==> src/rtl/gshare_ctrl.sv <==
// gshare_ctrl: forms the gshare index, predicts from the counter table,
// tracks in-flight predictions and writes back saturating updates.
module gshare_ctrl #(
   parameter int width = 2,
   parameter int HIST  = 8,
   parameter int DEPTH = 4
) (
   input  logic                   clk,
   input  logic                   rst_n,
   input  logic                   pred_valid,
   input  logic [31:0]            pred_pc,
   output logic                   pred_ready,
   output logic                   pred_taken,
   output logic [HIST-1:0]        tbl_index,
   input  logic [width-1:0]       tbl_rdata,
   input  logic                   res_valid,
   input  logic                   res_taken,
   output logic                   res_mispredict,
   output logic                   tbl_write,
   output logic [HIST-1:0]        tbl_write_idx,
   output logic [width-1:0]       tbl_wdata,
   output logic [$clog2(DEPTH):0] inflight
);

   localparam int PW = $clog2(DEPTH);
   localparam logic [width-1:0] CMAX = {width{1'b1}};

   logic [HIST-1:0]  ghr;
   logic [HIST-1:0]  q_idx  [DEPTH];
   logic [width-1:0] q_ctr  [DEPTH];
   logic             q_prd  [DEPTH];
   logic [HIST-1:0]  q_ckpt [DEPTH];
   logic [PW-1:0]    wr_ptr;
   logic [PW-1:0]    rd_ptr;
   logic [PW:0]      count;
   logic             full;
   logic             accept;
   logic             pop;
   logic             mispred;
   logic [width-1:0] old_ctr;
   logic [width-1:0] new_ctr;

   assign full       = (count == (PW+1)'(DEPTH));
   assign pred_ready = !full;
   assign tbl_index  = pred_pc[HIST+1:2] ^ ghr;
   assign pred_taken = tbl_rdata[width-1];
   assign accept     = pred_valid && !full;
   assign pop        = res_valid && (count != '0);
   assign old_ctr    = q_ctr[rd_ptr];
   assign mispred    = pop && (res_taken != q_prd[rd_ptr]);
   assign inflight   = count;

   // saturating counter update from the stored (possibly stale) value
   always_comb begin
      new_ctr = old_ctr;
      if (res_taken) begin
         if (old_ctr != CMAX) new_ctr = old_ctr + 1'b1;
      end else begin
         if (old_ctr != '0) new_ctr = old_ctr - 1'b1;
      end
   end

   // GHR and FIFO pointers; a mispredict flushes and drops same-cycle accept
   always_ff @(posedge clk or negedge rst_n) begin
      if (!rst_n) begin
         ghr    <= '0;
         wr_ptr <= '0;
         rd_ptr <= '0;
         count  <= '0;
      end else if (mispred) begin
         ghr    <= {q_ckpt[rd_ptr][HIST-2:0], res_taken};
         wr_ptr <= '0;
         rd_ptr <= '0;
         count  <= '0;
      end else begin
         if (accept) begin
            ghr    <= {ghr[HIST-2:0], pred_taken};
            wr_ptr <= wr_ptr + 1'b1;
         end
         if (pop) rd_ptr <= rd_ptr + 1'b1;
         if (accept && !pop) count <= count + 1'b1;
         else if (pop && !accept) count <= count - 1'b1;
      end
   end

   // in-flight entry storage; pointers alone define validity
   always_ff @(posedge clk) begin
      if (accept) begin
         q_idx[wr_ptr]  <= tbl_index;
         q_ctr[wr_ptr]  <= tbl_rdata;
         q_prd[wr_ptr]  <= pred_taken;
         q_ckpt[wr_ptr] <= ghr;
      end
   end

   // registered table write-back and mispredict pulse
   always_ff @(posedge clk or negedge rst_n) begin
      if (!rst_n) begin
         tbl_write      <= 1'b0;
         tbl_write_idx  <= '0;
         tbl_wdata      <= '0;
         res_mispredict <= 1'b0;
      end else begin
         tbl_write      <= pop;
         res_mispredict <= mispred;
         if (pop) begin
            tbl_write_idx <= q_idx[rd_ptr];
            tbl_wdata     <= new_ctr;
         end
      end
   end

endmodule

==> config.mk <==
export PLATFORM = ihp-sg13g2
export DESIGN_NAME = gshare_ctrl
export DESIGN_NICKNAME = d
export VERILOG_FILES = /design/src/rtl/gshare_ctrl.sv
export SDC_FILE = /design/constraint.sdc
export NUM_CORES = 1
export LEC_CHECK = 0
export ABC_AREA = 0
export BUFFER_PORTS_ARGS = -buffer_cell sg13g2_buf_2
export CAP_MARGIN = 20
export CORE_MARGIN = 35
export CORE_UTILIZATION = 45
export DETAILED_ROUTE_END_ITERATION = 7
export GPL_ROUTABILITY_DRIVEN = 0
export PLACE_DENSITY = 0.69
export SYNTH_ARGS = -nofsm -noshare
export SYNTH_HDL_FRONTEND = slang
export SYNTH_SLANG_ARGS = --single-unit
==> constraint.sdc <==
create_clock -name clk -period 2.3 [get_ports clk]
set_input_delay 0.23 -clock clk [delete_from_list [all_inputs] [get_ports clk]]
set_output_delay 0.23 -clock clk [all_outputs]
set_load 0.02 [all_outputs]
* After elaboration in Yosys (flattened, before gate mapping)
Memories as Yosys holds them, arrays and structs flattened. A register that Yosys moved wholly into a read port is not among the register bits.
Index checks and enable logic that the tools add are counted.
Widths: inputs -> output; s select.
** Storage, ports and cells
- Word-level logic and storage cells :: 49
- Register bits :: 19
- Input bits :: 39
- Output and inout bits :: 25
- Memories kept :: 4
- RAM bits :: 76
** Operators by class
- Equality and inequality tests :: 3
- Mux-type cells :: 14
- Reductions and logical operators :: 14
- Add/sub/neg operators :: 6
- Bitwise operators :: 1
** Memory list
- q_ckpt :: depth 4, width 8, rd ports 1, clocked after memory_dff 0, write ports 1, RTL line 32 : logic [HIST-1:0] q_ckpt [DEPTH];
- q_idx :: depth 4, width 8, rd ports 1, clocked after memory_dff 1, write ports 1, RTL line 29 : logic [HIST-1:0] q_idx [DEPTH];
- q_ctr :: depth 4, width 2, rd ports 1, clocked after memory_dff 0, write ports 1, RTL line 30 : logic [width-1:0] q_ctr [DEPTH];
- q_prd :: depth 4, width 1, rd ports 1, clocked after memory_dff 0, write ports 1, RTL line 31 : logic q_prd [DEPTH];
** Operator list (number)
- $mux 8 :: 2
- $mux 2 :: 7
- $mux 3 :: 3
- $xor 8x8->8 :: 1
- $add 2x1->2 const B :: 3
- $reduce_bool 2->1 :: 3
- $reduce_bool 3->1 :: 2
- $logic_and 1x1->1 :: 5
- $logic_not 1->1 :: 4
- $add 3x1->3 const B :: 1
- $eq 3x3->1 const B :: 1
- $sub 3x1->3 const B :: 1
- $mux 1 :: 2
- $ne 2x2->1 const B :: 1
- $sub 2x1->2 const B :: 1
- $ne 1x1->1 :: 1

* Logic depth before layout (Yosys ltp)
Gate-level depths: netlist of the first run.
- Word-level depth :: 8
- Mapped depth :: 9
- Gate-level depth less buffers :: 5

* Worst setup path before layout of the first run
Ideal clock, no wire load.
- Kind :: register -> register
- From :: register count[0], in the netlist inflight[0]
- To :: memory q_ckpt[0][4]
- Clock period less this slack :: 1.213 ns
- Stages on the path, launching flop included :: 7
- Buffers on the path :: 2
- Library setup time :: 0.122 ns
- Arrival time :: 1.091 ns
- Path slack :: 1.087 ns
- Required time :: 2.178 ns
- Cells stage by stage :: dfrbpq_1 > buf_8 > nor2_1 > a21o_1 > nor3_2 > buf_8 > mux2_1
** Between the ends
- Longest elaborated chain between the ends :: 5
** Ends and longest elaborated chain
- from (decl) :: RTL line 35 : logic [PW:0] count;
- from (signal assigned) :: RTL line 81 : if (accept && !pop) count <= count + 1'b1;
- from (signal assigned) :: RTL line 82 : else if (pop && !accept) count <= count - 1'b1;
- $eq 3x3->1 :: RTL line 43 : assign full = (count == (PW+1)'(DEPTH));
- $logic_not 1->1 :: RTL line 47 : assign accept = pred_valid && !full;
- $logic_and 1x1->1 :: RTL line 47
- $mux 1 :: RTL line 88 : if (accept) begin
- $mux 1 (implied by the code) :: RTL line 92 : q_ckpt[wr_ptr] <= ghr;
- to (decl) :: RTL line 32
No other way between the ends.

* Worst setup path after layout of the first run
- From :: register count[1], in the netlist inflight[1]
- To :: memory q_ckpt[3][2]
Same word-level chain as after synthesis.

==> flow_metrics.tcl, run 1 <==
set metrics [dict create \
    status "finished with violations" \
    violations "max-fanout violations" \
    required_ns 2.51 \
    holdPathStages 3 \
    vias 2704 \
    drc_errors 0 \
    num_rows 34 \
    end_kind "flop" \
    yosysWarnings 1 \
    drtIter0Drc 126 \
    tightest_slew_ns 0.538 \
    cts_root_buffer "buf_4" \
    yosysUniqueCellTypes 29 \
    cts_tree "done" \
    num_antenna_cells 0 \
    r2r_start "inflight[1]" \
    powerDensity_nw_per_um2 711 \
    ant_nets 0 \
    grt_first_pass_wirelength_mm 20.0 \
    hold_buffers 0 \
    hold_ws_ns 0.110 \
    die_w_um 202 \
    startpoint "inflight[1]" \
    start_util_pct 46.4 \
    critical_path_class "flop to flop" \
    wl_metal2_mm 6.98 \
    die_area_sq_um 40900 \
    drv_fanout 1 \
    report.final.slew_viol_count 0 \
    final.period_utilization_pct 69.7 \
    antenna_found_initial 0 \
    dr.pass1.iters 4 \
    die_height_um 202 \
    fin_setup_tns_ns 0 \
    wl_per_cell_um 28.2 \
    syn_inst 330 \
    critPathMaxFanout 8 \
    io_pins 64 \
    synth_area_sq_um 7880 \
    drive_above_1_share_pct 13.2 \
    htreeDepth 4 \
    top_layer_used "Metal4" \
    cts_setup_buffers 0 \
    fmax_ghz 0.624 \
    dp_hpwl_mm 9.84 \
    leakage_nw 550 \
    wl_metal3_mm 5.87 \
    ys_top_cells_by_area "dfrbpq_1 (59%), mux2_1 (14%), mux4_1 (8.2%)" \
    final_cell_mix "dfrbpq_1 (95), tiehi (68), mux2_1 (61), buf_2 (41), o21ai_1 (30)" \
    netlist.area_leader.share_pct 59.1 \
    relSlewSlack_pct 78.5 \
    cpMaxStageDelayCell "nand3_1" \
    max_cap_viol_count 0 \
    power_mw 6.43 \
    critPathMaxStageDelay_ns 0.50 \
    path_cells "nor2_1, a21oi_1, nand3_1, buf_1, mux2_1" \
    cts_resized 0 \
    hold_path_class "input pin to flop" \
    min_to "ghr[0]" \
    fin_crit_ns 1.60 \
    arrival_ns 1.82 \
    rsz0062_at_grt "no" \
    mostFrequentLayoutCell "dfrbpq_1" \
    grt_pass1_vias 2881 \
    clk_pin_slew_worst_paths_ns 0.04 \
    grt-ovfl-total 0 \
    grt_usage_pct 4.30 \
    r2r_end "q_ckpt[3][2]" \
    taps 0 \
    vias_per_cell 5.87 \
    post-route-util_pct 53.3 \
    reg2reg_depth 5 \
    clockBufferDepth 2 \
    ys_seq_area_share_pct 59.1 \
    yosys.area.top_type "dfrbpq_1" \
    setup_viol 0 \
    rrSetupSlack_ns 0.70 \
    cts_buffers 17 \
    finalHoldViolations 0 \
    worst_hold_startpoint "res_taken" \
    io_buffer_count 39 \
    ys_ff_latch 95 \
    vdd_drop_max_uv 8110 \
    core_sq_um 17000 \
    wl_mm 13.0 \
    clock_skew_ns 0.00325 \
    synth.avg_cell_area_sq_um 23.9 \
    cts.sinks 95 \
    metal4_length_um 161 \
    syn_to_final_growth_pct 14.7 \
    grt_max_degree 17 \
    cp-start-kind "flop" \
    clk_latency_ns 0.33 \
    layout.nets 501 \
]
power breakdown:
| part | switching, mW | total, mW | internal (mW) |
|---|---|---|---|
| clock | 0.386 | 0.912 | 0.525 |
| sequential | 0.335 | 3.66 | 3.33 |
| combinational | 0.849 | 1.86 | 1.01 |
per-stage QoR:
step | cells | instance area [sq um] | setup WS (ns)
after floorplan | 397 | 8370 | 1.09
after global placement | 443 | 8640 | 0.723
after detailed placement | 443 | 8640 | 0.674
after CTS | 461 | 9040 | 0.656
after global routing | 461 | 9040 | 0.518
final | 461 | 9040 | 0.697
layout make-up:
| class | instances | area, sq um |
|---|---|---|
| clock buffers | 17 | 392 |
| clock inverters | 1 | 5.44 |
| fillers | 907 | 7920 |
| inverters | 17 | 94.3 |
| multi-input cells | 196 | 2840 |
| flip-flops and latches | 95 | 4650 |
| tie cells | 68 | 494 |
| repair buffers | 67 | 561 |
metal layers:
layer,GRT usage [%],up-vias
Metal1,-,1451
Metal2,10.2,1231
Metal3,7.23,22
Metal4,0,0
Metal5,0,-
registers in the layout, indices dropped and copies added (netlist names):
register / cells
q_ckpt: 28
rd_ptr: 2
tbl_wdata: 2
ghr: 8
wr_ptr: 2
q_ctr: 8
q_idx: 32
inflight: 3
res_mispredict: 1
tbl_write_idx: 8
tbl_write: 1
kinds of logic (layout without fill, tap and decap cells):
kind of cell	count (synthesis)	in the layout	share of synthesized area [%]
flops	95	95	59.1
mux	78	78	22.3
simple gates	58	58	5.94
compound gates	49	49	5.83
buf+inv	38	102	4.79
xor+xnor	11	11	2.03
other cells	1	68	0.0921
cell usage after synthesis:
| library cell | n |
|---|---|
| xor2_1 | 1 |
| nand2b_1 | 2 |
| nor2_2 | 1 |
| a22oi_1 | 1 |
| a21oi_1 | 15 |
| o21ai_1 | 30 |
| mux2_1 | 61 |
| a21o_1 | 2 |
| inv_1 | 16 |
| xnor2_1 | 10 |
| dfrbpq_1 | 95 |
| buf_8 | 3 |
| inv_2 | 1 |
| nor4_1 | 1 |
| tiehi | 1 |
| nand2_1 | 27 |
| a221oi_1 | 1 |
| nor2_1 | 16 |
| nor3_2 | 1 |
| nor2b_1 | 1 |
| nor3_1 | 5 |
| buf_1 | 5 |
| nand3_1 | 2 |
| buf_2 | 8 |
| buf_16 | 1 |
| nand3b_1 | 1 |
| mux4_1 | 17 |
| and4_1 | 1 |
| buf_4 | 4 |
worst max-delay path, delay by kind of cell (launching register included):
family          cells  cell delay [ns]
buf+inv             1             0.28
mux                 1             0.17
compound gates      1             0.19
simple gates        2             0.59
flops               1             0.25
worst max path at each step:
| stage | cells after the start | slack, ns | to |
|---|---|---|---|
| global placement | 6 | 0.72 | q_ckpt[3][2] |
| CTS | 5 | 0.66 | q_ckpt[3][2] |
| detailed placement | 5 | 0.67 | q_ckpt[3][2] |
| global route | 5 | 0.52 | q_ckpt[3][2] |
| floorplan | 6 | 1.09 | q_ckpt[0][4] |
| finish | 5 | 0.70 | q_ckpt[3][2] |
No activity file was read; power rests on OpenSTA's default activity.
==> inputs of run 2 (changes only) <==
--- a/config.mk
+++ b/config.mk
@@ -12,7 +12,7 @@
 export CORE_UTILIZATION = 45
 export DETAILED_ROUTE_END_ITERATION = 7
 export GPL_ROUTABILITY_DRIVEN = 0
-export PLACE_DENSITY = 0.69
+export PLACE_DENSITY = 0.71
 export SYNTH_ARGS = -nofsm -noshare
 export SYNTH_HDL_FRONTEND = slang
 export SYNTH_SLANG_ARGS = --single-unit
==> constraint.sdc (replaced) <==
create_clock -name clk -period 1.3 [get_ports clk]
set_input_delay 0.13 -clock clk [delete_from_list [all_inputs] [get_ports clk]]
set_output_delay 0.13 -clock clk [all_outputs]
set_load 0.02 [all_outputs]
==> run 2 against run 1 <==
The run still ends with max-fanout violations unresolved. Count of clock-buffer cells in the layout unchanged. Clock power is 77% higher. Cell count increased by 4.8%. Fmax grew 35%. Die area is the same. Utilization grew 1.3 points. Largest power group unchanged. Highest routed layer unchanged.
==> flow_metrics.tcl, run 2 (synthesized netlist as in run 1, its figures left out) <==
set metrics [dict create \
    seq_area_sq_um 4650 \
    final_cell_mix "dfrbpq_1 (95), tiehi (68), mux2_1 (61), buf_2 (48), buf_1 (36)" \
    num-fill-cells 906 \
    fin_setup_tns_ns 0 \
    syn_to_final_growth_pct 17.6 \
    die_height_um 202 \
    arrival_ns 1.41 \
    max_cap_viol_count 0 \
    reg2reg_depth 6 \
    largest_reg_flops 32 \
    report.final.slew_viol_count 0 \
    hold_ws_ns 0.0514 \
    grt-ovfl-total 0 \
    vdd_drop_max_uv 10700 \
    post-place-cells 456 \
    status "finished with violations" \
    critPathMaxFanout 8 \
    io_buffer_count 39 \
    die_area_sq_um 40900 \
    wl_mm 12.9 \
    setup_viol 0 \
    htreeDepth 4 \
    reg_top3 "q_idx: 32 flops, q_ckpt: 28 flops" \
    die_w_um 202 \
    clock_skew_ns 0.00467 \
    drv_fanout 1 \
    regMostFlops "q_idx" \
    antenna_found_initial 0 \
    taps 0 \
    powerDensity_nw_per_um2 1240 \
    mostFrequentLayoutCell "dfrbpq_1" \
    fmax_ghz 0.839 \
    core_sq_um 17000 \
    num_antenna_cells 0 \
    end_kind "flop" \
    tightest_slew_ns 0.242 \
    fin_crit_ns 1.19 \
    required_ns 1.52 \
    violations "max-fanout violations" \
    place_area_sq_um 8760 \
    grt_usage_pct 4.26 \
    fin_cells 483 \
    ant_nets 0 \
    grt_max_degree 17 \
    layout.nets 523 \
    io_pins 64 \
    vias_per_cell 5.79 \
    wl_per_cell_um 26.7 \
    cp-start-kind "flop" \
    drc_errors 0 \
    multiInputGateArea_sq_um 2850 \
    drtIter0Drc 113 \
    cts_tree "done" \
    design_area_sq_um 9270 \
    leakage_nw 537 \
    power_mw 11.4 \
    clk_latency_ns 0.33 \
    dp_hpwl_mm 9.82 \
    start_util_pct 46.4 \
    drive_above_1_share_pct 14.7 \
    hold_path_class "input pin to async pin" \
    grt_first_pass_wirelength_mm 20.0 \
    critical_path_class "flop to flop" \
    cts_root_buffer "buf_4" \
    final.period_utilization_pct 91.7 \
    cts_buffers 17 \
    relSlewSlack_pct 90.3 \
    num_rows 34 \
    clockBufferDepth 2 \
    grt_pass1_vias 2948 \
    cts.sinks 95 \
    vias 2798 \
    dr.pass1.iters 4 \
    finalHoldViolations 0 \
    clk_pin_slew_worst_paths_ns 0.04 \
]
run 2: per-layer routing:
layer / part of all wire, % / global-route usage (%) / vias up / routed length (um)
Metal4: 1.4 / 0 / 0 / 180
Metal1: - / - / 1500 / -
Metal2: 54 / 10.2 / 1270 / 7000
Metal3: 44 / 7.10 / 28 / 5720
Metal5: 0 / 0 / - / 0
run 2: critical path, cell delays in order, from the launching register on:
cell	delay (ns)
dfrbpq_1	0.21
mux4_1	0.29
xor2_1	0.14
inv_2	0.05
nor2_2	0.10
buf_8	0.12
mux2_1	0.16
run 2: timing repair:
| action | CTS | global route |
|---|---|---|
| pin swaps | 0 | 3 |
| setup buffers | 0 | 6 |
| hold buffers | 2 | 1 |
| hold endpoints to repair | 2 | 1 |
| gates resized for setup | 1 | 3 |
| setup endpoints to repair | 29 | 26 |
run 2: final timing paths:
kind / slack, ns / end / from
max: 0.11 / ghr[3] / rd_ptr[0]
min: 0.05 / rd_ptr[1] / rst_n
max reg2reg: 0.11 / ghr[3] / rd_ptr[0]
min reg2reg: 0.28 / q_idx[2][5] / q_idx[2][5]
max in group asynchronous: 0.96 / wr_ptr[1] / rst_n
min in group clk: 0.07 / inflight[1] / res_valid
run 2: layout make-up:
type / count / area share [%]
clock inverter: 1 / 0.0587
timing repair buffer: 89 / 8.46
multi-input combinational: 196 / 30.7
inverter: 17 / 1.02
sequential: 95 / 50.2
clock buffer: 17 / 4.23
tie: 68 / 5.32
run 2: metrics by stage:
step / setup slack [ns] / util [%]
2_1_floorplan: 0.0873 / -
3_3_place_gp: -0.0555 / 51.7
3_5_place_dp: -0.0806 / 51.7
4_1_cts: 0.0268 / 54.2
5_1_grt: -0.0303 / 54.6
6_report: 0.108 / 54.6
run 2: power by group:
group / internal (mW) / switching (mW)
sequential: 5.89 / 0.590
combinational: 1.86 / 1.51
clock: 0.930 / 0.679
total: 8.67 / 2.78
==> inputs of run 3 (changes only) <==
--- a/config.mk
+++ b/config.mk
@@ -6,13 +6,13 @@
 export NUM_CORES = 1
 export LEC_CHECK = 0
 export ABC_AREA = 0
-export BUFFER_PORTS_ARGS = -buffer_cell sg13g2_buf_2
 export CAP_MARGIN = 20
 export CORE_MARGIN = 35
-export CORE_UTILIZATION = 45
+export CORE_UTILIZATION = 55
 export DETAILED_ROUTE_END_ITERATION = 7
+export DONT_BUFFER_PORTS = 1
 export GPL_ROUTABILITY_DRIVEN = 0
-export PLACE_DENSITY = 0.71
+export PLACE_DENSITY = 0.79
 export SYNTH_ARGS = -nofsm -noshare
 export SYNTH_HDL_FRONTEND = slang
 export SYNTH_SLANG_ARGS = --single-unit
==> run 3 against run 2 <==
The run still ends with max-fanout violations unresolved. First-iteration DRC count fell by 9.7%. Clock power hardly changed. Cell area is 4.3% lower. Register-to-register slack hardly changed. Combinational power fell by 9.2%. Flip-flop and latch count unchanged. Routed wire length is 1.6% lower. Via count shrank 5.5%. Critical path depth up 2.
==> flow_metrics.tcl, run 3 (synthesized netlist as in run 1, its figures left out) <==
set metrics [dict create \
    status "finished with violations" \
    violations "max-fanout violations" \
    wl_metal3_mm 5.67 \
    critPathMaxFanout 6 \
    wl_metal2_mm 6.92 \
    reg_top3 "q_idx: 32 flops, q_ckpt: 28 flops" \
    clk_pin_slew_worst_paths_ns 0.04 \
    largest_reg_flops 32 \
    num_rows 30 \
    io_buffer_count 0 \
    io_pins 64 \
    hold_path_class "input pin to flop" \
    swShare_pct 24.6 \
    report.final.slew_viol_count 0 \
    r2r_end "q_idx[0][4]" \
    die_height_um 190 \
    holdPathStages 3 \
    regMostFlops "q_idx" \
    vias_per_cell 6.07 \
    clockBufferDepth 2 \
    taps 0 \
    cts_buffers 17 \
    p_int_mw 8.49 \
    fmax_ghz 0.834 \
    critical_path_class "flop to flop" \
    finalHoldViolations 0 \
    grt_pass1_vias 2842 \
    drv_fanout 1 \
    rsz0062_at_grt "no" \
    cts.sinks 95 \
    metal4_length_um 103 \
    fin_crit_ns 1.20 \
    vdd_drop_max_uv 18100 \
    arrival_ns 1.41 \
    start_util_pct 58.1 \
    mostFrequentLayoutCell "dfrbpq_1" \
    rrSetupSlack_ns 0.10 \
    grt_max_degree 28 \
    dr.pass1.iters 4 \
    max_cap_viol_count 0 \
    min_to "inflight[2]" \
    r2r_start "inflight[0]" \
    dp_hpwl_mm 9.62 \
    grt_first_pass_wirelength_mm 19.8 \
    wl_mm 12.7 \
    htreeDepth 4 \
    clock_skew_ns 0.00436 \
    path_cells "nor2_1, buf_1, a21o_1, nor3_2, buf_2, buf_1, nor2_1, a21oi_1" \
    die_w_um 190 \
    cts_root_buffer "buf_4" \
    num-fill-cells 622 \
    required_ns 1.51 \
    grt_usage_pct 4.81 \
    ant_nets 0 \
    clockPowerShare_pct 14.4 \
    pwr-share-comb_pct 27.1 \
    seqPwrFrac_pct 58.5 \
    tightest_slew_ns 0.283 \
    hold_ws_ns 0.0170 \
    cts_tree "done" \
    fin_cells 436 \
    final_cell_mix "dfrbpq_1 (95), tiehi (68), mux2_1 (61), o21ai_1 (30), nand2_1 (27)" \
    post-place-cells 409 \
    drive_above_1_share_pct 7.57 \
    leakage_nw 352 \
    relSlewSlack_pct 88.7 \
    layout.nets 476 \
    drtIter0Drc 102 \
    reg2reg_depth 8 \
    num_antenna_cells 0 \
    wl_per_cell_um 29.1 \
    core_sq_um 13600 \
    syn_to_final_growth_pct 12.6 \
    antenna_found_initial 0 \
    final.period_utilization_pct 92.2 \
    fin_setup_tns_ns 0 \
    setup_viol 0 \
    worst_hold_startpoint "res_valid" \
    grt-ovfl-total 0 \
    p_sw_mw 2.76 \
    critPathMaxStageDelay_ns 0.20 \
    cpMaxStageDelayCell "dfrbpq_1" \
    clk_latency_ns 0.33 \
    crit_buf_inv 3 \
    cp-start-kind "flop" \
    end_kind "flop" \
    critPathTopFamily "buffers and inverters" \
    powerDensity_nw_per_um2 1270 \
    drc_errors 0 \
    die_area_sq_um 36000 \
    vias 2645 \
]
==> run 3: per-stage QoR <==
stage	instance area [sq um]	setup slack, ns	util [%]	total power, mW
2_1_floorplan	8370	0.0873	-	8.99
3_3_place_gp	8360	0.0771	61.7	9.54
3_5_place_dp	8360	0.0117	61.7	9.70
4_1_cts	8840	0.0734	65.2	11.4
5_1_grt	8870	0.00711	65.5	11.8
6_report	8870	0.101	65.5	11.3
==> run 3: power groups by stage <==
| stage | logic (mW) | clock network (mW) | registers [mW] |
|---|---|---|---|
| 6_report | 3.05 | 1.62 | 6.59 |
| 5_1_grt | 3.34 | 1.74 | 6.72 |
| 4_1_cts | 3.08 | 1.65 | 6.63 |
| 3_5_place_dp | 3.03 | 0 | 6.66 |
| 3_3_place_gp | 2.92 | 0 | 6.62 |
| 2_1_floorplan | 2.56 | 0 | 6.43 |
==> run 3: worst max-delay path by stage <==
stage               slack [ns]         from           end  cells past startpoint
floorplan                 0.09  inflight[0]  q_ckpt[0][4]                      6
global placement          0.08  inflight[1]  q_ckpt[1][1]                      5
detailed placement        0.01  inflight[1]  q_ckpt[1][4]                      5
CTS                       0.07  inflight[1]   q_idx[0][5]                      8
global route             0.007  inflight[1]   q_idx[0][3]                      8
finish                    0.10  inflight[0]   q_idx[0][4]                      8
==> run 3: repair_timing <==
item / CTS / global route
pin swaps: 0 / 0
hold buffers: 5 / 0
setup endpoints to repair: 6 / 4
gates resized for setup: 1 / 1
setup buffers: 0 / 0
hold endpoints to repair: 40 / 0
==> run 3: worst register-to-register path: stages, from the launching register on <==
cell and delay, ns:
dfrbpq_1 0.20, nor2_1 0.06, buf_1 0.08, a21o_1 0.16
nor3_2 0.13, buf_2 0.17, buf_1 0.15, nor2_1 0.05
a21oi_1 0.06
==> run 3: layout make-up <==
class / count / area [sq um] / share of cell area, %
Inverter: 17 / 94.3 / 1.06
Tie cell: 68 / 494 / 5.56
Multi-Input combinational cell: 196 / 2850 / 32.1
Timing Repair Buffer: 42 / 386 / 4.36
Sequential cell: 95 / 4650 / 52.5
Clock buffer: 17 / 392 / 4.42
Clock inverter: 1 / 5.44 / 0.0613
==> run 3: per-layer routing <==
layer | up-vias | global-route usage, % | share of wire, %
Metal2 | 1216 | 11.8 | 55
Metal4 | 0 | 0.0478 | 0.81
Metal3 | 29 | 7.80 | 45
Metal5 | - | 0 | 0
Metal1 | 1400 | - | -
